[config.mk]
export PLATFORM = ihp-sg13g2
export DESIGN_NAME = uart_io
export DESIGN_NICKNAME = d
export VERILOG_FILES = /design/src/rtl/lib_cpu.sv /design/src/rtl/uart_tx_core.sv /design/src/rtl/uart_io.sv
export SDC_FILE = /design/constraint.sdc
export NUM_CORES = 1
export LEC_CHECK = 0
export ABC_CLOCK_PERIOD_IN_PS = 1400
export BUFFER_PORTS_ARGS = -buffer_cell sg13g2_buf_2
export CAP_MARGIN = 20
export CORE_MARGIN = 20
export CORE_UTILIZATION = 50
export DETAILED_ROUTE_END_ITERATION = 8
export GPL_ROUTABILITY_DRIVEN = 0
export GPL_TIMING_DRIVEN = 0
export PLACE_DENSITY = 0.74
export SLEW_MARGIN = 20
export SYNTH_ARGS = -nofsm -noshare
export SYNTH_HDL_FRONTEND = slang
export SYNTH_SLANG_ARGS = --single-unit
[constraint.sdc]
create_clock -name clk -period 1.4 [get_ports clk]
set_input_delay 0 -clock clk [delete_from_list [all_inputs] [get_ports clk]]
set_output_delay 0 -clock clk [all_outputs]
set_load 0.03 [all_outputs]
[src/rtl/lib_cpu.sv]
// Shared CPU-side definitions: UART frame states and data width.
package lib_cpu;

    localparam int UART_DATA_BITS = 8;

    typedef enum logic [1:0] {
        IDLE,
        START,
        DATA,
        STOP
    } UART_STATE;

endpackage

[src/rtl/uart_tx_core.sv]
// 8N1 UART transmitter: latches a byte on w_en and shifts it out LSB first.
module uart_tx_core
    import lib_cpu::*;
#(
    parameter int CLKS_PER_BIT = 868
) (
    input  logic                      clk,
    input  logic                      rst,
    input  logic                      w_en,
    input  logic [UART_DATA_BITS-1:0] w_data,
    output logic                      tx,
    output logic                      busy
);

    localparam int BW = $clog2(CLKS_PER_BIT);
    localparam logic [BW-1:0] BAUD_LAST = BW'(CLKS_PER_BIT - 1);
    localparam logic [2:0] BIT_LAST = 3'(UART_DATA_BITS - 1);

    UART_STATE                 r_state;
    logic [BW-1:0]             r_baud;
    logic [2:0]                r_bit;
    logic [UART_DATA_BITS-1:0] r_shift;
    logic                      w_baud_done;

    assign w_baud_done = (r_baud == BAUD_LAST);

    always_ff @(posedge clk or posedge rst) begin
        if (rst) begin
            r_state <= IDLE;
            r_baud  <= '0;
            r_bit   <= '0;
            r_shift <= '0;
        end else begin
            unique case (r_state)
                IDLE: begin
                    r_baud <= '0;
                    if (w_en) begin
                        r_shift <= w_data;
                        r_state <= START;
                    end
                end
                START: begin
                    if (w_baud_done) begin
                        r_baud  <= '0;
                        r_bit   <= '0;
                        r_state <= DATA;
                    end else begin
                        r_baud <= r_baud + 1'b1;
                    end
                end
                DATA: begin
                    if (w_baud_done) begin
                        r_baud  <= '0;
                        r_shift <= r_shift >> 1;
                        r_bit   <= r_bit + 1'b1;
                        if (r_bit == BIT_LAST) begin
                            r_state <= STOP;
                        end
                    end else begin
                        r_baud <= r_baud + 1'b1;
                    end
                end
                STOP: begin
                    if (w_baud_done) begin
                        r_baud  <= '0;
                        r_state <= IDLE;
                    end else begin
                        r_baud <= r_baud + 1'b1;
                    end
                end
                default: r_state <= IDLE;
            endcase
        end
    end

    always_comb begin
        tx = 1'b1;
        unique case (r_state)
            START:   tx = 1'b0;
            DATA:    tx = r_shift[0];
            default: tx = 1'b1;
        endcase
    end

    assign busy = (r_state != IDLE);

endmodule

[src/rtl/uart_io.sv]
// CPU-side serial port: TX via uart_tx_core, RX deserializer with irr/overrun bookkeeping.
module uart_io
    import lib_cpu::*;
#(
    parameter int CLKS_PER_BIT = 868
) (
    input  logic        clk,
    input  logic        rst,
    input  logic        w_en,
    input  logic [7:0]  w_data,
    input  logic        r_ack,
    input  logic        uart_rx,
    output logic        uart_tx,
    output logic        w_busy,
    output logic [31:0] r_data,
    output logic        irr,
    output logic        overrun
);

    localparam int BW = $clog2(CLKS_PER_BIT);
    localparam logic [BW-1:0] BAUD_LAST = BW'(CLKS_PER_BIT - 1);
    // IDLE's detection cycle counts as the first of the CLKS_PER_BIT/2 half-bit cycles.
    localparam logic [BW-1:0] BAUD_MID = BW'(CLKS_PER_BIT / 2 - 1);
    localparam logic [2:0] BIT_LAST = 3'(UART_DATA_BITS - 1);

    logic                      r_sync1;
    logic                      r_sync2;
    UART_STATE                 r_rx_state;
    logic [BW-1:0]             r_rx_baud;
    logic [2:0]                r_rx_bit;
    logic [UART_DATA_BITS-1:0] r_rx_shift;
    logic                      w_rx_baud_done;
    logic                      w_rx_valid;

    uart_tx_core #(
        .CLKS_PER_BIT(CLKS_PER_BIT)
    ) u_tx (
        .clk   (clk),
        .rst   (rst),
        .w_en  (w_en),
        .w_data(w_data),
        .tx    (uart_tx),
        .busy  (w_busy)
    );

    always_ff @(posedge clk or posedge rst) begin
        if (rst) begin
            r_sync1 <= 1'b1;
            r_sync2 <= 1'b1;
        end else begin
            r_sync1 <= uart_rx;
            r_sync2 <= r_sync1;
        end
    end

    assign w_rx_baud_done = (r_rx_baud == BAUD_LAST);
    assign w_rx_valid     = (r_rx_state == STOP) && w_rx_baud_done && r_sync2;

    always_ff @(posedge clk or posedge rst) begin
        if (rst) begin
            r_rx_state <= IDLE;
            r_rx_baud  <= '0;
            r_rx_bit   <= '0;
            r_rx_shift <= '0;
        end else begin
            unique case (r_rx_state)
                IDLE: begin
                    r_rx_baud <= '0;
                    if (!r_sync2) begin
                        r_rx_state <= START;
                    end
                end
                START: begin
                    if (r_rx_baud == BAUD_MID) begin
                        r_rx_baud  <= '0;
                        r_rx_bit   <= '0;
                        r_rx_state <= r_sync2 ? IDLE : DATA;
                    end else begin
                        r_rx_baud <= r_rx_baud + 1'b1;
                    end
                end
                DATA: begin
                    if (w_rx_baud_done) begin
                        r_rx_baud  <= '0;
                        r_rx_shift <= {r_sync2, r_rx_shift[UART_DATA_BITS-1:1]};
                        r_rx_bit   <= r_rx_bit + 1'b1;
                        if (r_rx_bit == BIT_LAST) begin
                            r_rx_state <= STOP;
                        end
                    end else begin
                        r_rx_baud <= r_rx_baud + 1'b1;
                    end
                end
                STOP: begin
                    // Leave at mid-stop on both outcomes so the next start edge is seen.
                    if (w_rx_baud_done) begin
                        r_rx_baud  <= '0;
                        r_rx_state <= IDLE;
                    end else begin
                        r_rx_baud <= r_rx_baud + 1'b1;
                    end
                end
                default: r_rx_state <= IDLE;
            endcase
        end
    end

    always_ff @(posedge clk or posedge rst) begin
        if (rst) begin
            r_data  <= '0;
            irr     <= 1'b0;
            overrun <= 1'b0;
        end else if (w_rx_valid) begin
            r_data  <= {{(32 - UART_DATA_BITS){1'b0}}, r_rx_shift};
            irr     <= 1'b1;
            overrun <= r_ack ? 1'b0 : (overrun | irr);
        end else if (r_ack) begin
            irr     <= 1'b0;
            overrun <= 1'b0;
        end
    end

endmodule
==> insert_results.sql, run 1 <==
INSERT INTO impl_metrics (metric_group, metric, value, unit) VALUES
('power', 'internal_power', '3.641', 'mW'),
('floorplan', 'i_o_pin_count', '49', ''),
('global_route', 'grt_antenna_before_repair', '0', ''),
('cells_and_area', 'drive_gt1_share', '16.80', '%'),
('timing', 'final_period_minus_worst_setup_slack', '1.320', 'ns'),
('logic_synthesis', 'syn_area', '5089', 'um2'),
('route', 'route.detailed.vias_per_inst', '5.518', ''),
('cells_and_area', 'diodes', '0', ''),
('logic_synthesis', 'postSynthAreaPerCell', '18.99', 'um2'),
('logic_synthesis', 'synth_cell_types', '31', ''),
('logic_synthesis', 'synth.cells.most_frequent', '58 x sg13g2_dfrbpq_1, 34 x sg13g2_mux2_1, 27 x sg13g2_buf_1', ''),
('worst_setup_path', 'path_cells', 'inv_2, nor4_2, buf_2, and3_1, buf_8, nor2b_2, buf_8, buf_4, mux2_1', ''),
('route', 'drtPass1Iterations', '4', ''),
('timing', 'final_min_period_over_clock_period', '94.30', '%'),
('run_status', 'run_status', 'complete, but fails checks', ''),
('clock_tree', 'tritoncts', 'built', ''),
('cells_and_area', 'syn_to_final_growth', '23.07', '%'),
('worst_setup_path', 'crit_path_end_kind', 'flip-flop', ''),
('floorplan', 'fp.dieW', '140.9', 'um'),
('timing', 'final_hold_viol_count', '0', ''),
('worst_setup_path', 'critical_path_peak_fanout', '8', ''),
('timing', 'rsz_0062_raised_after_global_routing', 'false', ''),
('cells_and_area', 'fin_cells', '369', ''),
('global_route', 'global_route_wire_length_before_repair', '13240', 'um'),
('power', 'power_frac_comb', '10.9', '%'),
('logic_synthesis', 'yosys_most_used_dff', 'sg13g2_dfrbpq_1', ''),
('power', 'power.clock.fraction', '29.8', '%'),
('global_route', 'grt_max_degree', '17', ''),
('timing', 'finalSetupViolCount', '0', ''),
('power', 'power_frac_seq', '59.2', '%'),
('placed_design', 'dp.final_hpwl', '5854', 'um'),
('cells_and_area', 'layout.nets', '378', ''),
('logic_synthesis', 'synthesis.instances', '268', ''),
('worst_setup_path', 'crit_top_cell', 'sg13g2_buf_8', ''),
('timing', 'drv_fanout', '1', ''),
('power', 'power_leakage', '245.4', 'nW'),
('placed_design', 'io_buffer_count', '24', ''),
('logic_synthesis', 'synthesis.yosys.warnings', '1', ''),
('worst_setup_path', 'crit_required', '1.60', 'ns'),
('global_route', 'remaining_overflow_grt', '0', ''),
('floorplan', 'well_tap_count', '0', ''),
('worst_setup_path', 'cp-start-kind', 'flip-flop', ''),
('power', 'power_density', '717.1', 'nW/um2'),
('global_route', 'grt.total_usage', '6.063', '%'),
('timing', 'timing.hold.ws', '0.1542', 'ns'),
('worst_hold_path', 'holdCritPathClass', 'in -> reg', ''),
('route', 'total_drc_errors_in_the_routed_layout', '0', ''),
('timing', 'max_slew_vio_count', '0', ''),
('flow_run', 'maxCapViolCount', '0', ''),
('clock_tree', 'clk-insertion-delay-late', '0.33', 'ns'),
('power', 'switching_share', '18.92', '%'),
('worst_setup_path', 'critical_path.max_stage_delay', '0.19', 'ns'),
('logic_synthesis', 'postSynthRegisterBits', '58', ''),
('route', 'drt_iter0_markers', '134', ''),
('timing', 'tightest_slew', '0.3432', 'ns'),
('logic_synthesis', 'yosysMostFrequentCell', 'sg13g2_dfrbpq_1', ''),
('clock_tree', 'clock_sinks', '58', ''),
('logic_synthesis', 'synth_top_area_share', '55.83', '%'),
('cells_and_area', 'utilization', '66.07', '%'),
('logic_synthesis', 'synth.largest_area_cell', 'sg13g2_dfrbpq_1', ''),
('floorplan', 'core_ar', '9480', 'um2'),
('timing', 'finClkSkew', '0.01140', 'ns'),
('timing', 'max_freq', '757.5', 'MHz'),
('floorplan', 'die_area', '19850', 'um2'),
('worst_setup_path', 'criticalPathCategory', 'reg -> reg', ''),
('cells_and_area', 'nFillCells', '440', ''),
('run_status', 'violations_in_the_final_reports', 'fanout limit', ''),
('route', 'wl', '8125', 'um'),
('global_route', 'first_global_vias', '2165', ''),
('clock_tree', 'htree_num_levels', '4', ''),
('timing', 'setup_total_negative_slack', '0', 'ns');
routing by layer:
layer / share of wire [%] / up-vias / wire length, um / GRT usage (%)
Metal5: 0 / - / 0 / 0
Metal4: 2.8 / 0 / 228 / 0.09497
Metal3: 42 / 38 / 3405 / 9.138
Metal2: 55 / 889 / 4490 / 15.88
Metal1: - / 1109 / - / -
worst max-delay path, delay by kind of cell, from the launching register on:
kind	cells	cell delay [ns]
buffers and inverters	5	0.44
and+or+nand+nor	3	0.39
DFF	1	0.19
muxes	1	0.17
path summary, 6_finish.rpt:
| check | from | endpoint | slack, ns | depth (start not counted) |
|---|---|---|---|---|
| hold reg to reg | r_sync1$_DFF_PP1_ | r_sync2$_DFF_PP1_ | 0.19 | 0 |
| setup reg to reg | r_rx_baud[8]$_DFF_PP0_ | r_rx_shift[5]$_DFFE_PP0P_ | 0.08 | 9 |
| min in group asynchronous | rst | u_tx.r_shift[1]$_DFFE_PP0P_ | 0.16 | 4 |
| setup / recovery | r_rx_baud[8]$_DFF_PP0_ | r_rx_shift[5]$_DFFE_PP0P_ | 0.08 | 9 |
| max in group asynchronous | rst | overrun$_DFFE_PP0P_ | 0.69 | 6 |
| hold / removal | uart_rx | r_sync1$_DFF_PP1_ | 0.15 | 3 |
cell families (layout without fill, tap and decap cells):
kind of cell           Yosys count  after routing  synth area share, %
AND/OR/NAND/NOR                 88             88                15.76
flip-flops                      58             58                55.83
buffers and inverters           48            126                7.166
multiplexers                    34             34                12.12
AO/OA/AOI/OAI                   22             22                4.135
XOR/XNOR                        17             17                4.849
other                            1             24               0.1426
layout by cell type (no fill, tap or decap), types with 5 or more instances in the layout:
cell type	Yosys	routed
sg13g2_inv_1	16	21
sg13g2_nand3_1	14	14
sg13g2_mux2_1	34	34
sg13g2_buf_8	2	18
sg13g2_buf_1	27	42
sg13g2_nor2_1	19	19
sg13g2_nor3_1	11	11
sg13g2_nand2_1	15	13
sg13g2_dfrbpq_1	58	53
sg13g2_o21ai_1	11	11
sg13g2_nand4_1	9	9
sg13g2_buf_2	1	28
sg13g2_dfrbpq_2	0	5
sg13g2_xor2_1	6	6
sg13g2_dlygate4sd3_1	0	12
sg13g2_tielo	1	24
sg13g2_a21oi_1	8	8
sg13g2_xnor2_1	11	11
state kept, by name, indices dropped and copies added (netlist names), 3 cells and up:
register / cells
r_data: 8
r_rx_baud: 10
u_tx.r_baud: 10
u_tx.r_bit: 3
r_rx_shift: 8
r_rx_bit: 3
u_tx.r_shift: 8
through the flow:
step                setup slack, ns  cell area [um2]
floorplan                    0.1751             5256
global placement            -0.2450             5474
detailed placement          -0.1982             5597
CTS                        0.006555             6243
global route               0.001873             6263
finish                      0.07987             6263
repair_timing:
action | CTS | global route
endpoints found under the hold margin | 12 | 0
resized for setup | 4 | 8
hold buffers | 12 | 0
setup endpoints to repair | 8 | 18
pin swaps | 1 | 2
setup buffers | 2 | 0
gates cloned | 0 | 0
power groups by stage:
| stage | Clock (mW) | Combinational, mW | Sequential, mW |
|---|---|---|---|
| after floorplan | 0 | 0.358 | 2.65 |
| after global placement | 0 | 0.433 | 2.68 |
| after detailed placement | 0 | 0.458 | 2.67 |
| after CTS | 1.36 | 0.487 | 2.65 |
| after global routing | 1.44 | 0.546 | 2.68 |
| final | 1.34 | 0.491 | 2.66 |
layout make-up:
| type | instances | area (um2) | area share [%] |
|---|---|---|---|
| clock inverter | 6 | 32.66 | 0.5214 |
| inverter | 17 | 99.79 | 1.593 |
| tie | 24 | 174.2 | 2.781 |
| sequential | 58 | 2850 | 45.51 |
| clock buffer | 17 | 391.9 | 6.257 |
| buffer | 31 | 266.7 | 4.258 |
| multi-input combinational | 161 | 1883 | 30.07 |
| timing repair buffer | 55 | 564.3 | 9.009 |
No activity file was read; power rests on OpenSTA's default activity.
==> run 2, diff against run 1 <==
--- a/config.mk
+++ b/config.mk
@@ -5,7 +5,7 @@
 export SDC_FILE = /design/constraint.sdc
 export NUM_CORES = 1
 export LEC_CHECK = 0
-export ABC_CLOCK_PERIOD_IN_PS = 1400
+export ABC_CLOCK_PERIOD_IN_PS = 1600
 export BUFFER_PORTS_ARGS = -buffer_cell sg13g2_buf_2
 export CAP_MARGIN = 20
 export CORE_MARGIN = 20
==> constraint.sdc (replaced) <==
create_clock -name clk -period 1.6 [get_ports clk]
set_input_delay 0 -clock clk [delete_from_list [all_inputs] [get_ports clk]]
set_output_delay 0 -clock clk [all_outputs]
set_load 0.03 [all_outputs]
==> run 2 against run 1 <==
Compared with the run above: the run still ends with fanout limit unresolved; hold slack lost 0.0023 ns; clock skew about the same; sequential share of layout area up 0.11 points; total power fell by 13%; maximum frequency decreased by 7.6%; critical path depth unchanged; non-clock buffer count shrank 1; routed wire length shrank 0.82%; critical path type unchanged.
==> insert_results.sql, run 2 (synthesized netlist as in run 1, its figures left out) <==
INSERT INTO impl_metrics (metric_group, metric, value, unit) VALUES
('run_status', 'run_status', 'complete, but fails checks', ''),
('run_status', 'violations_in_the_final_reports', 'fanout limit', ''),
('timing', 'drv_fanout', '1', ''),
('worst_setup_path', 'worst_path_buffer_plus_inverter_count', '5', ''),
('worst_setup_path', 'r2r.worst_path.cells', '9', ''),
('floorplan', 'i_o_pin_count', '49', ''),
('worst_setup_path', 'worstSetupPathDepth', '9', ''),
('cells_and_area', 'layout.nets', '377', ''),
('timing', 'final_period_minus_worst_setup_slack', '1.429', 'ns'),
('cells_and_area', 'drive_gt1_share', '14.13', '%'),
('timing', 'final_hold_viol_count', '0', ''),
('route', 'top_layer', 'Metal4', ''),
('route', 'wl_metal3', '3412', 'um'),
('route', 'route.detailed.wl_per_inst', '21.90', 'um'),
('timing', 'max_slew_vio_count', '0', ''),
('floorplan', 'initial_utilization', '53.68', '%'),
('floorplan', 'fp.dieW', '140.9', 'um'),
('worst_setup_path', 'cp_data_arrival_time', '1.63', 'ns'),
('timing', 'rsz_0062_raised_after_global_routing', 'false', ''),
('clock_tree', 'cts.root.buffer_cell', 'sg13g2_buf_4', ''),
('cells_and_area', 'layout.cells.most_common_list', '58 x sg13g2_dfrbpq_1, 43 x sg13g2_buf_1, 34 x sg13g2_mux2_1, 27 x sg13g2_buf_2, 24 x sg13g2_tielo', ''),
('worst_setup_path', 'crit_path_end_kind', 'flip-flop', ''),
('route', 'antenna_left', '0', ''),
('timing', 'finClkSkew', '0.01137', 'ns'),
('placed_design', 'io_buffer_count', '24', ''),
('power', 'power_leakage', '246.5', 'nW'),
('clock_tree', 'clock_path_buffers', '2', ''),
('clock_tree', 'clock_sinks', '58', ''),
('floorplan', 'core.rowCount', '25', ''),
('cells_and_area', 'syn_to_final_growth', '22.39', '%'),
('route', 'routed-wl-metal4', '127', 'um'),
('timing', 'min_setup_slack_post_route', '0.1711', 'ns'),
('cells_and_area', 'diodes', '0', ''),
('timing', 'tightest_slew', '0.3101', 'ns'),
('floorplan', 'well_tap_count', '0', ''),
('clock_tree', 'htree_num_levels', '4', ''),
('route', 'route.detailed.vias_per_inst', '5.462', ''),
('global_route', 'grt_max_degree', '17', ''),
('clock_tree', 'cts_inserted_buffers', '17', ''),
('cells_and_area', 'leading_cell_type_in_the_layout_fill_and_taps_excluded', 'sg13g2_dfrbpq_1', ''),
('route', 'drtPass1Iterations', '4', ''),
('worst_setup_path', 'path_cells', 'inv_4, nor4_2, buf_2, and3_1, buf_8, nor2b_2, buf_8, buf_2, mux2_1', ''),
('placed_design', 'pre_cts_slack', '0.001839', 'ns'),
('global_route', 'remaining_overflow_grt', '0', ''),
('timing', 'finalSetupViolCount', '0', ''),
('worst_setup_path', 'critical_path.max_stage_delay', '0.21', 'ns'),
('worst_setup_path', 'worst_path_max_delay_cell', 'sg13g2_dfrbpq_1', ''),
('cells_and_area', 'utilization', '65.70', '%'),
('placed_design', 'dp.final_hpwl', '5854', 'um'),
('worst_setup_path', 'criticalPathCategory', 'reg -> reg', ''),
('cells_and_area', 'layout_top_registers', 'r_rx_baud (10), u_tx.r_baud (10)', ''),
('timing', 'max_slew_margin', '87.63', '%'),
('worst_setup_path', 'crit_required', '1.80', 'ns'),
('floorplan', 'core_ar', '9480', 'um2'),
('floorplan', 'die_area', '19850', 'um2'),
('worst_setup_path', 'critical_path_peak_fanout', '8', ''),
('timing', 'max_freq', '699.8', 'MHz'),
('timing', 'final_min_period_over_clock_period', '89.31', '%'),
('worst_hold_path', 'holdCritPathClass', 'in -> reg', ''),
('cells_and_area', 'area_of_all_placed_cells_without_fillers', '6229', 'um2'),
('placed_design', 'detailed_place.area', '5597', 'um2'),
('route', 'drt_iter0_markers', '141', ''),
('route', 'total_drc_errors_in_the_routed_layout', '0', ''),
('power', 'power_density', '629.0', 'nW/um2'),
('global_route', 'global_route_wire_length_before_repair', '13180', 'um'),
('power', 'peakVddDrop', '4.767', 'mV'),
('clock_tree', 'clkSlewWorstSetupHoldPaths', '0.03', 'ns'),
('global_route', 'grt.total_usage', '6.037', '%'),
('clock_tree', 'tritoncts', 'built', ''),
('route', 'route.layer.metal2.wl', '4518', 'um'),
('route', 'wl', '8058', 'um'),
('floorplan', 'die_y', '140.9', 'um'),
('worst_setup_path', 'cpLargestDelayFamily', 'buffers and inverters', ''),
('flow_run', 'maxCapViolCount', '0', ''),
('global_route', 'grt_antenna_before_repair', '0', ''),
('global_route', 'first_global_vias', '2150', ''),
('route', 'vias', '2010', ''),
('clock_tree', 'clk-insertion-delay-late', '0.33', 'ns'),
('worst_hold_path', 'hold_depth', '3', ''),
('worst_setup_path', 'cp-start-kind', 'flip-flop', '');
==> run 2: cell types whose count changed in the layout (fill, tap and decap cells not counted) <==
| cell | change |
|---|---|
| sg13g2_inv_2 | -1 |
| sg13g2_buf_1 | +1 |
| sg13g2_buf_4 | -1 |
| sg13g2_dfrbpq_1 | +5 |
| sg13g2_nand2_1 | +2 |
| sg13g2_dfrbpq_2 | -5 |
| sg13g2_nand2_2 | -2 |
| sg13g2_buf_2 | -1 |
| sg13g2_inv_1 | +1 |
==> run 2: per-stage QoR <==
stage               setup TNS (ns)  cells  total power [mW]  hold WS, ns
global route                     0    368             4.076       0.1333
CTS                              0    368             3.940       0.1299
finish                           0    368             3.918       0.1518
global placement            -2.225    315             2.723       0.1092
detailed placement               0    332             2.741       0.1161
floorplan                        0    291             2.631      0.05084
==> run 2: area by class of cell <==
class | instances | area [um2]
fillers | 445 | 3251
flip-flops and latches | 58 | 2841
multi-input cells | 161 | 1876
repair buffers | 54 | 547.9
clock buffers | 17 | 391.9
plain buffers | 31 | 266.7
tie cells | 24 | 174.2
inverters | 17 | 97.98
clock inverters | 6 | 32.66
==> run 2: repair_timing <==
| action | CTS | global route |
|---|---|---|
| gates resized for setup | 0 | 2 |
| gates cloned | 0 | 0 |
| pin swaps | 1 | 0 |
| setup endpoints to repair | 5 | 8 |
| hold buffers | 12 | 0 |
| setup buffers | 1 | 0 |
| hold endpoints to repair | 12 | 0 |
==> run 2: where the power goes <==
group | switching [mW] | internal (mW) | total [mW]
logic | 0.227 | 0.197 | 0.424
registers | 0.102 | 2.22 | 2.32
clock network | 0.411 | 0.762 | 1.17
total | 0.740 | 3.18 | 3.92
==> run 2: final timing paths <==
path                                        start                          end  slack [ns]
min in group asynchronous                     rst  u_tx.r_shift[1]$_DFFE_PP0P_        0.16
setup / recovery           r_rx_baud[5]$_DFF_PP0_    r_rx_shift[5]$_DFFE_PP0P_        0.17
max in group asynchronous                     rst          overrun$_DFFE_PP0P_        0.89
setup reg to reg           r_rx_baud[5]$_DFF_PP0_    r_rx_shift[5]$_DFFE_PP0P_        0.17
hold / removal                            uart_rx            r_sync1$_DFF_PP1_        0.15
hold reg to reg                 r_sync1$_DFF_PP1_            r_sync2$_DFF_PP1_        0.19
==> run 2: routing by layer <==
layer	GRT usage [%]	up-vias
Metal3	9.120	27
Metal2	15.79	875
Metal4	0.09497	0
Metal1	-	1108
Metal5	0	-
==> run 2: tightest hold or removal path: stages <==
cell,delay (ns)
sg13g2_dlygate4sd3_1,0.35
sg13g2_buf_2,0.07
sg13g2_inv_1,0.03
==> run 3, diff against run 2 <==
--- a/config.mk
+++ b/config.mk
@@ -14,6 +14,7 @@
 export GPL_ROUTABILITY_DRIVEN = 0
 export GPL_TIMING_DRIVEN = 0
 export PLACE_DENSITY = 0.74
+export REMOVE_ABC_BUFFERS = 1
 export SLEW_MARGIN = 20
 export SYNTH_ARGS = -nofsm -noshare
 export SYNTH_HDL_FRONTEND = slang
==> run 3 against run 2 <==
Compared with the run above: the flow still finishes with violations (fanout limit); hold slack worse by 0.11 ns; combinational power down 0.9%; final cell count down 7.9%; sequential share of layout area up 1.9 points; sequential power about the same; non-clock buffer count down 29; clock skew down 0.0076 ns; total power up 0.25%; largest cell class unchanged; highest routed layer unchanged.
==> insert_results.sql, run 3 (synthesized netlist as in run 1, its figures left out) <==
INSERT INTO impl_metrics (metric_group, metric, value, unit) VALUES
('timing', 'setup_total_negative_slack', '0', 'ns'),
('timing', 'min_setup_slack_post_route', '0.1274', 'ns'),
('cells_and_area', 'diodes', '0', ''),
('cells_and_area', 'layout.nets', '348', ''),
('clock_tree', 'cts.root.buffer_cell', 'sg13g2_buf_4', ''),
('timing', 'finalSetupViolCount', '0', ''),
('worst_setup_path', 'cp-start-kind', 'flip-flop', ''),
('power', 'internal_power', '3.168', 'mW'),
('worst_setup_path', 'cpLargestDelayFamily', 'simple AND/OR/NAND/NOR gates', ''),
('route', 'vias', '1997', ''),
('power', 'peakVddDrop', '7.111', 'mV'),
('timing', 'final_hold_viol_count', '0', ''),
('run_status', 'violations_in_the_final_reports', 'fanout limit', ''),
('worst_hold_path', 'holdCritPathClass', 'in -> async', ''),
('power', 'switching_share', '19.34', '%'),
('cells_and_area', 'drive_gt1_share', '14.16', '%'),
('worst_setup_path', 'r2r.worst_path.cells', '6', ''),
('floorplan', 'core_ar', '9480', 'um2'),
('timing', 'tightest_slew', '0.2903', 'ns'),
('floorplan', 'initial_utilization', '53.68', '%'),
('global_route', 'remaining_overflow_grt', '0', ''),
('worst_setup_path', 'worst_path_buffer_plus_inverter_count', '1', ''),
('cells_and_area', 'layout.cells.most_common_list', '58 x sg13g2_dfrbpq_1, 34 x sg13g2_mux2_1, 25 x sg13g2_buf_2, 24 x sg13g2_tielo, 22 x sg13g2_inv_1', ''),
('timing', 'max_freq', '679.1', 'MHz'),
('worst_setup_path', 'crit_required', '1.81', 'ns'),
('timing', 'rsz_0062_raised_after_global_routing', 'false', ''),
('timing', 'finClkSkew', '0.003769', 'ns'),
('power', 'power_leakage', '257.8', 'nW'),
('timing', 'timing.hold.ws', '0.04282', 'ns'),
('floorplan', 'well_tap_count', '0', ''),
('power', 'power.clock.fraction', '30.0', '%'),
('clock_tree', 'htree_num_levels', '4', ''),
('placed_design', 'dp.final_hpwl', '6053', 'um'),
('floorplan', 'i_o_pin_count', '49', ''),
('worst_setup_path', 'critical_path.max_stage_delay', '0.26', 'ns'),
('route', 'wl', '8412', 'um'),
('global_route', 'grt_antenna_before_repair', '0', ''),
('worst_setup_path', 'critical_path_peak_fanout', '8', ''),
('route', 'route.detailed.wl_per_inst', '24.81', 'um'),
('timing', 'final_min_period_over_clock_period', '92.04', '%'),
('worst_setup_path', 'worst_path_max_delay_cell', 'sg13g2_and3_2', ''),
('power', 'p_sw', '0.7596', 'mW'),
('floorplan', 'die_area', '19850', 'um2'),
('cells_and_area', 'nFillCells', '460', ''),
('flow_run', 'maxCapViolCount', '0', ''),
('global_route', 'global_route_wire_length_before_repair', '13540', 'um'),
('timing', 'max_slew_vio_count', '0', ''),
('floorplan', 'core.rowCount', '25', ''),
('worst_setup_path', 'criticalPathCategory', 'reg -> reg', ''),
('cells_and_area', 'leading_cell_type_in_the_layout_fill_and_taps_excluded', 'sg13g2_dfrbpq_1', ''),
('worst_setup_path', 'path_cells', 'nand2_1, nor4_2, and3_2, nor2b_2, buf_2, mux2_1', ''),
('placed_design', 'io_buffer_count', '24', ''),
('timing', 'max_slew_margin', '88.42', '%'),
('power', 'power_density', '657.4', 'nW/um2'),
('global_route', 'grt.total_usage', '6.294', '%'),
('power', 'power_frac_comb', '10.7', '%'),
('clock_tree', 'tritoncts', 'built', ''),
('clock_tree', 'cts_inserted_buffers', '17', ''),
('worst_setup_path', 'worstReg2RegEnd', 'r_rx_shift[5]$_DFFE_PP0P_', ''),
('clock_tree', 'clkSlewWorstSetupHoldPaths', '0.03', 'ns'),
('clock_tree', 'clock_sinks', '58', ''),
('route', 'drt_iter0_markers', '187', ''),
('worst_setup_path', 'rr_startpoint', 'r_rx_baud[0]$_DFF_PP0_', ''),
('route', 'route.detailed.vias_per_inst', '5.891', ''),
('worst_setup_path', 'crit_path_end_kind', 'flip-flop', ''),
('worst_setup_path', 'timing.critical_path.to', 'r_rx_shift[5]$_DFFE_PP0P_', ''),
('placed_design', 'pre_cts_slack', '0.01373', 'ns'),
('global_route', 'first_global_vias', '2103', ''),
('route', 'drtPass1Iterations', '4', ''),
('cells_and_area', 'utilization', '63.02', '%'),
('power', 'total_power', '3.928', 'mW'),
('route', 'total_drc_errors_in_the_routed_layout', '0', ''),
('clock_tree', 'clock_path_buffers', '2', ''),
('power', 'power_frac_seq', '59.3', '%'),
('floorplan', 'die_y', '140.9', 'um'),
('cells_and_area', 'syn_to_final_growth', '17.40', '%'),
('run_status', 'run_status', 'complete, but fails checks', ''),
('worst_setup_path', 'worstSetupPathDepth', '6', ''),
('clock_tree', 'clk-insertion-delay-late', '0.33', 'ns'),
('worst_setup_path', 'cp_data_arrival_time', '1.68', 'ns'),
('global_route', 'grt_max_degree', '17', ''),
('cells_and_area', 'layout_top_registers', 'r_rx_baud (10), u_tx.r_baud (10)', ''),
('worst_setup_path', 'worst_setup_path_startpoint', 'r_rx_baud[0]$_DFF_PP0_', ''),
('timing', 'final_period_minus_worst_setup_slack', '1.473', 'ns'),
('timing', 'drv_fanout', '1', ''),
('route', 'antenna_left', '0', ''),
('floorplan', 'fp.dieW', '140.9', 'um'),
('worst_setup_path', 'timing.reg2reg.setup_slack', '0.13', 'ns');
==> run 3: cell count changes in the layout (fill, tap and decap cells not counted) <==
cell / before / now
sg13g2_buf_2: 27 / 25
sg13g2_and3_2: 0 / 1
sg13g2_and3_1: 1 / 0
sg13g2_buf_8: 18 / 16
sg13g2_buf_4: 2 / 1
sg13g2_buf_1: 43 / 19
==> run 3: metrics by stage <==
step                      instance area [um2]  std cells
after floorplan                          4990        260
after global placement                   5207        284
after detailed placement                 5345        303
after CTS                                5966        338
after global routing                     5975        339
final                                    5975        339
==> run 3: power groups by stage <==
stage	Combinational, mW	Clock (mW)	Sequential [mW]
floorplan	0.286	0	2.33
global placement	0.347	0	2.36
detailed placement	0.397	0	2.34
CTS	0.420	1.20	2.33
global route	0.460	1.26	2.34
finish	0.420	1.18	2.33
==> run 3: worst min path at each step <==
stage                             endpoint  cells after the start     from
2_1_floorplan            r_sync1$_DFF_PP1_                      1  uart_rx
6_report       u_tx.r_state[0]$_DFFE_PP0P_                      3      rst
5_1_grt        u_tx.r_state[0]$_DFFE_PP0P_                      3      rst
3_3_place_gp             r_sync1$_DFF_PP1_                      2  uart_rx
3_5_place_dp             r_sync1$_DFF_PP1_                      2  uart_rx
4_1_cts        u_tx.r_state[0]$_DFFE_PP0P_                      3      rst
==> run 3: area by class of cell <==
type / count / area, um2 / share of cell area, %
Inverter: 17 / 97.98 / 1.640
Timing Repair Buffer: 56 / 560.7 / 9.384
Clock buffer: 17 / 391.9 / 6.559
Multi-Input combinational cell: 161 / 1876 / 31.40
Clock inverter: 6 / 32.66 / 0.5466
Tie cell: 24 / 174.2 / 2.915
Sequential cell: 58 / 2841 / 47.56
==> run 3: what timing repair did <==
item / CTS / global route
gates resized for setup: 0 / 2
setup buffers: 0 / 1
hold buffers: 12 / 0
hold endpoints to repair: 12 / 0
setup endpoints to repair: 0 / 12
==> run 3: worst register-to-register path: cells and delay by family, from the launching register on <==
family        cells  stage delay, ns
simple gates      4            0.77
flops             1            0.24
mux               1            0.19
buf+inv           1            0.17
==> run 3: routing by layer <==
metal	GRT usage, %	routed length, um	vias up
Metal5	0	0	-
Metal4	0.4986	280	0
Metal3	9.227	3525	39
Metal2	16.43	4606	906
Metal1	-	-	1052
